==> src/rtl/reorder_frame_out.sv <==
// reorder_frame_out: output stage after the double-buffered reorder FIFO.
// Takes the ordered word stream and re-times it through a 2-entry skid buffer,
// so the pop towards the FIFO never depends combinationally on the sink.
// Each word is tagged with a frame-last flag and a frame sequence id.
// One frame is one reorder memory, i.e. 2**AW words.
module reorder_frame_out #(
  parameter int DW = 32,
  parameter int AW = 10,
  parameter int FW = 8
) (
  input  logic          clk,
  input  logic          rst,
  input  logic [DW-1:0] if2_dut_data,
  input  logic          if2_dut_vld,
  output logic          dut_if2_rdy,
  output logic [DW-1:0] dut_if3_data,
  output logic          dut_if3_last,
  output logic [FW-1:0] dut_if3_frame,
  output logic          dut_if3_vld,
  input  logic          if3_dut_rdy,
  output logic          frame_done
);

  localparam logic [AW-1:0] LAST_IDX = '1;

  logic [DW-1:0] data_q  [2];
  logic          last_q  [2];
  logic [FW-1:0] frame_q [2];

  logic          rd_ptr;
  logic          wr_ptr;
  logic [1:0]    count;
  logic [AW-1:0] word_cnt;
  logic [FW-1:0] frame_id;

  logic push;
  logic pop;
  logic word_is_last;

  // Ready depends only on buffer occupancy, so the upstream pop is fully registered.
  assign dut_if2_rdy  = (count < 2'd2) && !rst;
  assign dut_if3_vld  = (count != 2'd0);
  assign push         = if2_dut_vld && dut_if2_rdy;
  assign pop          = dut_if3_vld && if3_dut_rdy;
  assign word_is_last = (word_cnt == LAST_IDX);

  // Head entry drives the sink; outputs read as zero whenever nothing is buffered.
  always_comb begin
    dut_if3_data  = '0;
    dut_if3_last  = 1'b0;
    dut_if3_frame = '0;
    if (dut_if3_vld) begin
      dut_if3_data  = data_q[rd_ptr];
      dut_if3_last  = last_q[rd_ptr];
      dut_if3_frame = frame_q[rd_ptr];
    end
  end

  // Buffer storage: capture the incoming word together with its frame tags.
  always_ff @(posedge clk) begin
    if (rst) begin
      for (int i = 0; i < 2; i++) begin
        data_q[i]  <= '0;
        last_q[i]  <= 1'b0;
        frame_q[i] <= '0;
      end
    end else if (push) begin
      data_q[wr_ptr]  <= if2_dut_data;
      last_q[wr_ptr]  <= word_is_last;
      frame_q[wr_ptr] <= frame_id;
    end
  end

  // Pointer and occupancy bookkeeping; a simultaneous push and pop leaves count unchanged.
  always_ff @(posedge clk) begin
    if (rst) begin
      rd_ptr <= 1'b0;
      wr_ptr <= 1'b0;
      count  <= 2'd0;
    end else begin
      if (push) wr_ptr <= ~wr_ptr;
      if (pop)  rd_ptr <= ~rd_ptr;
      case ({push, pop})
        2'b10:   count <= count + 2'd1;
        2'b01:   count <= count - 2'd1;
        default: count <= count;
      endcase
    end
  end

  // Frame tagging counters advance only on accepted input words, so upstream gaps are harmless.
  always_ff @(posedge clk) begin
    if (rst) begin
      word_cnt <= '0;
      frame_id <= '0;
    end else if (push) begin
      word_cnt <= word_cnt + 1'b1;
      if (word_is_last) frame_id <= frame_id + 1'b1;
    end
  end

  // Pulse for one cycle after the sink takes the final word of a frame.
  always_ff @(posedge clk) begin
    if (rst) frame_done <= 1'b0;
    else     frame_done <= pop && dut_if3_last;
  end

endmodule

==> config.mk <==
export PLATFORM = ihp-sg13g2
export DESIGN_NAME = reorder_frame_out
export DESIGN_NICKNAME = d
export VERILOG_FILES = /design/src/rtl/reorder_frame_out.sv
export SDC_FILE = /design/constraint.sdc
export NUM_CORES = 1
export LEC_CHECK = 0
export ABC_AREA = 1
export BUFFER_PORTS_ARGS = -buffer_cell sg13g2_buf_4
export CAP_MARGIN = 15
export CORE_AREA = 20 20 145 148
export CTS_BUF_LIST = sg13g2_buf_8
export CTS_CLUSTER_DIAMETER = 30
export DETAILED_ROUTE_END_ITERATION = 6
export DIE_AREA = 0 0 165 168
export PLACE_DENSITY_LB_ADDON = 0.25
export SLEW_MARGIN = 20
export SYNTH_ARGS = -nofsm -noshare
export SYNTH_HDL_FRONTEND = slang
export SYNTH_SLANG_ARGS = --single-unit
==> constraint.sdc <==
create_clock -name clk -period 1.4 [get_ports clk]
set_input_delay 0.07 -clock clk [delete_from_list [all_inputs] [get_ports clk]]
set_output_delay 0.07 -clock clk [all_outputs]
set_load 0.005 [all_outputs]
==> metrics.cfg, run 1 <==
[run_status]
run_status=complete, but fails checks
violations=fanout limit

[logic_synthesis]
synth-compound-area-share_pct=18.0
netlist_area_um2=8840
synth_seq_cells=106
syn_avg_cell_area_um2=15.4
yosys-top-cells-area=dfrbpq_1 59%, o21ai_1 13%, nand2_1 8.1%, inv_1 6.2%, a21oi_1 5.2%
ys_seq_area_share_pct=58.7
synth.distinct_cells=17
synth_largest_area_cell=dfrbpq_1
synth-simple-area-share_pct=13.8
syn_inst=574
synthXorXnorAreaFrac_pct=0.328
synthMuxAreaShare_pct=0
synth_warnings=1
yosysTopAreaCellShare_pct=58.7
synth_comb_area_leader=compound AO/OA/AOI/OAI gates

[floorplan]
dieArea_um2=27700
io_pins=80
start_util_pct=56.8
die_h_um=168
coreArea_um2=15600
n_tap_cell=0
rows=33
die_width_um=165

[setup_path]
cp_max_fo=8
end_kind=output pin
startpoint_type=flop
crit_arrival_ns=1.21
crit_type=flop to output pin
cp_data_required_time_ns=1.33

[sta]
drv_fanout=1
worst_pin_slew_ns=0.327
slew_headroom_pct=86.9
fin_tns_setup_ns=0
hold_viol=0
finalClockSkew_ns=0.00512
finalCritPeriodShare_pct=91.6
report.final.slew_viol_count=0
setup_viol=0
rsz0062_at_grt=false
fmax_ghz=0.780
fin_hold_ws_ns=0.0305
fin_crit_ns=1.28

[cts]
clk_pin_slew_worst_paths_ns=0.03
cts.sinks=106
insertion_delay_ns=0.23
cts_tree=done
numCtsBuffers=17
clockRootBuffer=buf_8
cts.path.max_buffers=2
htreeDepth=4

[routing]
vias=4167
dr.pass1.iters=4
post-route-drc-count=0
initialDrtViolationCount=183
wire_per_inst_um=20.1
vias_per_cell=5.13
routed_wl_um=16400
drtAntennaViolNets=0

[pwr]
seqPwrFrac_pct=64.8
clkPwrFrac_pct=24.2
switching_power_w=0.00118
intPower_w=0.00548
power_frac_comb_pct=11.0
peakVddDrop_uv=9780
p_leak_nw=325
powerDensity_nw_per_um2=582
switching_share_pct=17.8

[grt]
gr-usage-all-layers_pct=8.26
grt_pass1_vias=4353
grt_max_degree=17
grt_pass1_wl_um=26800
antenna_found_initial=0
grt_overflow=0

[finish]
fillerInstances=709
diodes=0
regArea_um2=5190
layout.nets=845
multiInputGateArea_um2=2840
finalNonFillerCells=813
utilization_pct=73.6
syn2layout_area_growth_pct=29.5
design_area_um2=11500
layout-drive-gt1-share_pct=13.7

[placed_design]
io_buffers=79
dp_cells=784
place_area_um2=10900
dp_hpwl_um=13100
gp_congestion=0.486

[worst_hold_path]
min_path_type=primary input to flop

[run]
cap_violations=0

==> per-layer routing <==
layer,global-route usage [%],vias up,wire (um)
Metal2,21.6,1781,9380
Metal5,0,-,18
Metal3,12.2,95,6580
Metal1,-,2287,-
Metal4,0.0964,4,402
==> critical path: stages (launching register included) <==
cell	delay, ns
dfrbpq_1	0.24
buf_1	0.19
buf_1	0.21
o21ai_1	0.12
a21oi_1	0.10
buf_4	0.12
==> cell usage in the layout, fill, tap and decap left out, drive strengths merged <==
cell type and count:
a21oi 51, and3 1, buf 158, dfrbpq 106
dlygate4sd3 2, inv 107, nand2 99, nand3 5
nand4 2, nor2 26, nor2b 3, nor3 21
o21ai 124, tiehi 106, xnor2 2
==> cell type report <==
class / count / share of cell area, %
tie cells: 106 / 6.72
inverters: 101 / 4.80
clock inverters: 6 / 0.285
repair buffers: 143 / 14.5
clock buffers: 17 / 3.50
multi-input cells: 334 / 24.8
flip-flops and latches: 106 / 45.3
==> path summary, 6_finish.rpt <==
kind,start,to,slack (ns),depth (start not counted)
max,flop,dut_if3_data[26],0.12,5
min,if2_dut_data[7],data_q[0][7]$_SDFFCE_PN0P_,0.03,3
min reg2reg,frame_id[7]$_SDFFE_PP0P_,frame_id[7]$_SDFFE_PP0P_,0.28,2
max reg2reg,count[1]$_SDFFE_PP0P_,data_q[1][0]$_SDFFCE_PN0P_,0.15,7
==> timing repair <==
item | in CTS | in global routing
hold buffers | 2 | 0
pin swaps | 0 | 2
endpoints found under the hold margin | 2 | 0
resized for setup | 1 | 3
setup buffers | 0 | 4
setup endpoints to repair | 1 | 34
==> cell usage after synthesis <==
cell and instances:
nor3_2 2, nand4_1 2, buf_2 12, buf_1 20, inv_1 101, tiehi 1, o21ai_1 124, nor3_1 19
xnor2_1 2, nand3_1 5, nor2_2 1, dfrbpq_1 106, a21oi_1 51, nor2_1 25, nand2_1 99, nor2b_1 3
and3_1 1
==> per-stage QoR <==
stage	setup slack (ns)	total power, W
after floorplan	0.327	0.00470
after global placement	0.188	0.00505
after detailed placement	0.0597	0.00508
after CTS	0.0402	0.00669
after global routing	0.0137	0.00689
final	0.117	0.00666
==> logic make-up (layout without fill, tap and decap cells) <==
logic type,count (synthesis),after routing
AO/OA/AOI/OAI,175,175
AND/OR/NAND/NOR,157,157
buffers and inverters,133,267
flip-flops,106,106
XOR/XNOR,2,2
other,1,106
==> flip-flops by register name, summed over array words and instances, names as in the netlist, named ones only <==
signal      count
frame_id        8
data_q         64
count           2
rd_ptr          1
frame_q        16
frame_done      1
word_cnt       10
last_q          2
wr_ptr          1
==> power by group through the flow <==
stage	sequential, W	clock (W)	combinational (W)
after global placement	0.00435	0	0.000700
final	0.00432	0.00161	0.000734
after CTS	0.00432	0.00164	0.000728
after floorplan	0.00434	0	0.000358
after detailed placement	0.00436	0	0.000718
after global routing	0.00432	0.00174	0.000826
No activity file was read; power rests on OpenSTA's default activity.
==> inputs of run 2 (changes only) <==
==> constraint.sdc (replaced) <==
create_clock -name clk -period 1.4 [get_ports clk]
set_input_delay 0.14 -clock clk [delete_from_list [all_inputs] [get_ports clk]]
set_output_delay 0.14 -clock clk [all_outputs]
set_load 0.005 [all_outputs]
==> run 2 against run 1 <==
Effect of this change:
- the run still ends with fanout limit unresolved
- highest routed layer is now Metal4
- via count is 0.19% lower
- critical path type is now flop to flop
- sequential power hardly changed
- largest power group unchanged
- worst hold slack better by 0.044 ns
- count of clock-buffer cells in the layout stayed put
- register-to-register slack worse by 0.05 ns
==> metrics.cfg, run 2 (synthesized netlist as in run 1, its figures left out) <==
[setup_path]
endpoint=data_q[1][1]$_SDFFCE_PN0P_  ; was dut_if3_data[26]
cpLargestDelayFamily=buffers and inverters  ; unchanged
cp.buffers_inverters=4  ; was 3
reg2reg_from=count[1]$_SDFFE_PP0P_  ; unchanged
reg2regPathDepth=7  ; unchanged
path_cells=nor3_2, inv_1, nor2_1, inv_1, buf_2, buf_1, o21ai_1  ; was buf_1, buf_1, o21ai_1, a21oi_1, buf_4
setup.worst_path.start=count[1]$_SDFFE_PP0P_
cpMostUsedCell=inv_1  ; was buf_1
crit_arrival_ns=1.39  ; was 1.21 ns
startpoint_type=flop  ; unchanged
cp_slowest_stage_delay_ns=0.21  ; was 0.24 ns
end_kind=flop  ; was output pin
crit_type=flop to flop  ; was flop to output pin
r2r_end=data_q[1][1]$_SDFFCE_PN0P_  ; was data_q[1][0]$_SDFFCE_PN0P_
cp_max_fo=8  ; unchanged
cp_data_required_time_ns=1.49  ; was 1.33 ns
cp.depth=7  ; was 5
ff2ff_setup_slack_ns=0.10  ; was 0.15 ns
crit_path_top_delay_cell=dfrbpq_1  ; unchanged

[routing]
routedLengthmetal2_um=9690  ; was 9380 um
vias_per_cell=5.13  ; about the same
post-route-drc-count=0  ; unchanged
dr.pass1.iters=6  ; was 4
initialDrtViolationCount=191  ; was 183
wl_metal4_um=350  ; was 402 um
drtAntennaViolNets=0  ; unchanged
routed_wl_um=16600  ; was 16400 um
wire_per_inst_um=20.5  ; was 20.1 um
wl_metal3_um=6550  ; was 6580 um
vias=4159  ; was 4167

[placed_design]
place_worst_setup_slack_ns=0.0506  ; was 0.0597 ns
gp_congestion=0.488  ; was 0.486
place_area_um2=11000  ; was 10900 um^2
io_buffers=79  ; unchanged
dp_cells=786  ; was 784
dp_hpwl_um=13300  ; was 13100 um

[cts]
insertion_delay_ns=0.23  ; about the same
cts.path.max_buffers=2  ; unchanged
htreeDepth=4  ; unchanged
clk_pin_slew_worst_paths_ns=0.03  ; about the same
cts.sinks=106  ; unchanged
hold_buffers=0  ; was 2
clockRootBuffer=buf_8  ; unchanged
numCtsBuffers=17  ; unchanged
cts_tree=done  ; unchanged

[sta]
fin_crit_ns=1.30  ; was 1.28 ns
finalCritPeriodShare_pct=92.6  ; was 91.6%
hold_viol=0  ; unchanged
report.final.slew_viol_count=0  ; unchanged
setup_viol=0  ; unchanged
setup_ws_ns=0.103  ; was 0.117 ns
rsz0062_at_grt=true  ; was false
finalClockSkew_ns=0.00397  ; was 0.00512 ns
drv_fanout=1  ; unchanged
fmax_ghz=0.771  ; was 0.780 GHz
slew_headroom_pct=87.6  ; was 86.9%
worst_pin_slew_ns=0.312  ; was 0.327 ns
fin_tns_setup_ns=0  ; unchanged

[pwr]
peakVddDrop_uv=15800  ; was 9780 uV
switching_share_pct=17.8  ; about the same
clkPwrFrac_pct=24.1  ; was 24.2%
powerDensity_nw_per_um2=583  ; was 582 nW/um^2
seqPwrFrac_pct=64.5  ; was 64.8%
p_leak_nw=332  ; was 325 nW
switching_power_w=0.00119  ; was 0.00118 W
power_frac_comb_pct=11.4  ; was 11.0%
intPower_w=0.00551  ; was 0.00548 W

[grt]
use_metal3_pct=11.8  ; was 12.2%
gr-usage-all-layers_pct=8.25  ; was 8.26%
grt_pass1_wl_um=26700  ; was 26800 um
grt_overflow=0  ; unchanged
grt_use_metal2_pct=22.2  ; was 21.6%
top_usage_layer=Metal2  ; unchanged
grt_pass1_vias=4273  ; was 4353
antenna_found_initial=0  ; unchanged
grt_max_degree=17  ; unchanged
grt.metal4_usage_pct=0  ; was 0.0964%

[floorplan]
io_pins=80  ; unchanged
die_h_um=168  ; unchanged
rows=33  ; unchanged
die_width_um=165  ; unchanged
start_util_pct=56.8  ; unchanged
n_tap_cell=0  ; unchanged
coreArea_um2=15600  ; unchanged
dieArea_um2=27700  ; unchanged

[finish]
layout-drive-gt1-share_pct=14.7  ; was 13.7%
final_common_cell=o21ai_1  ; unchanged
multiInputGateArea_um2=2850  ; was 2840 um^2
diodes=0  ; unchanged
final_cell_mix=124 x o21ai_1, 107 x inv_1, 106 x dfrbpq_1, 106 x tiehi, 99 x nand2_1  ; unchanged
finalNonFillerCells=811  ; was 813
layout.nets=843  ; was 845
fillerInstances=675  ; was 709
regArea_um2=5190  ; unchanged
design_area_um2=11500  ; about the same
largest_register_ffs=64  ; unchanged
syn2layout_area_growth_pct=30.0  ; was 29.5%
top_register=data_q  ; unchanged
top_regs=data_q: 64 flops, frame_q: 16 flops, word_cnt: 10 flops  ; unchanged

[run]
cap_violations=0  ; unchanged

[worst_hold_path]
min_path_type=primary input to flop  ; unchanged

[run_status]
run_status=complete, but fails checks  ; unchanged
violations=fanout limit  ; unchanged

-- run 2: changes by cell type in the layout (fill, tap and decap cells not counted), moves of 2 or more --
cell	change
buf_1	-7
dlygate4sd3_1	-2
buf_2	+2
buf_4	+2
buf_8	+3
-- run 2: worst min path at each step --
stage,startpoint,end,slack [ns],cells after the start
global placement,frame_id[7]$_SDFFE_PP0P_,frame_id[7]$_SDFFE_PP0P_,0.27,2
global route,if3_dut_rdy,frame_done$_SDFF_PP0_,0.06,2
detailed placement,data_q[1][9]$_SDFFCE_PN0P_,data_q[1][9]$_SDFFCE_PN0P_,0.28,2
floorplan,if3_dut_rdy,frame_done$_SDFF_PP0_,0.24,1
finish,if3_dut_rdy,frame_done$_SDFF_PP0_,0.07,2
CTS,if3_dut_rdy,frame_done$_SDFF_PP0_,0.06,2
-- run 2: repair_timing --
| action | 4_1_cts | 5_1_grt |
|---|---|---|
| setup buffers | 0 | 2 |
| resized for setup | 1 | 8 |
| pin swaps | 0 | 2 |
| setup endpoints to repair | 2 | 42 |
-- run 2: power groups by stage --
stage          sequential, W  clock [W]  combinational [W]
2_1_floorplan        0.00434          0           0.000358
3_3_place_gp         0.00436          0           0.000728
3_5_place_dp         0.00436          0           0.000743
4_1_cts              0.00432    0.00165           0.000750
5_1_grt              0.00433    0.00175           0.000850
6_report             0.00432    0.00162           0.000764
-- run 2: cell type report --
| class | count | area share [%] |
|---|---|---|
| sequential | 106 | 45.2 |
| multi-input combinational | 334 | 24.8 |
| timing repair buffer | 141 | 14.8 |
| tie | 106 | 6.69 |
| inverter | 101 | 4.78 |
| clock buffer | 17 | 3.49 |
| clock inverter | 6 | 0.284 |
-- run 2: layer usage --
metal | part of all wire [%] | up-vias
Metal1 | - | 2288
Metal2 | 58 | 1793
Metal3 | 39 | 78
Metal4 | 2.1 | 0
Metal5 | 0 | -
-- run 2: per-stage QoR --
stage	power [W]	util, %	hold WS (ns)
after detailed placement	0.00510	70.7	0.281
final	0.00670	73.8	0.0743
after global routing	0.00693	73.8	0.0554
after global placement	0.00508	70.7	0.273
after CTS	0.00672	73.5	0.0638
after floorplan	0.00470	-	0.236
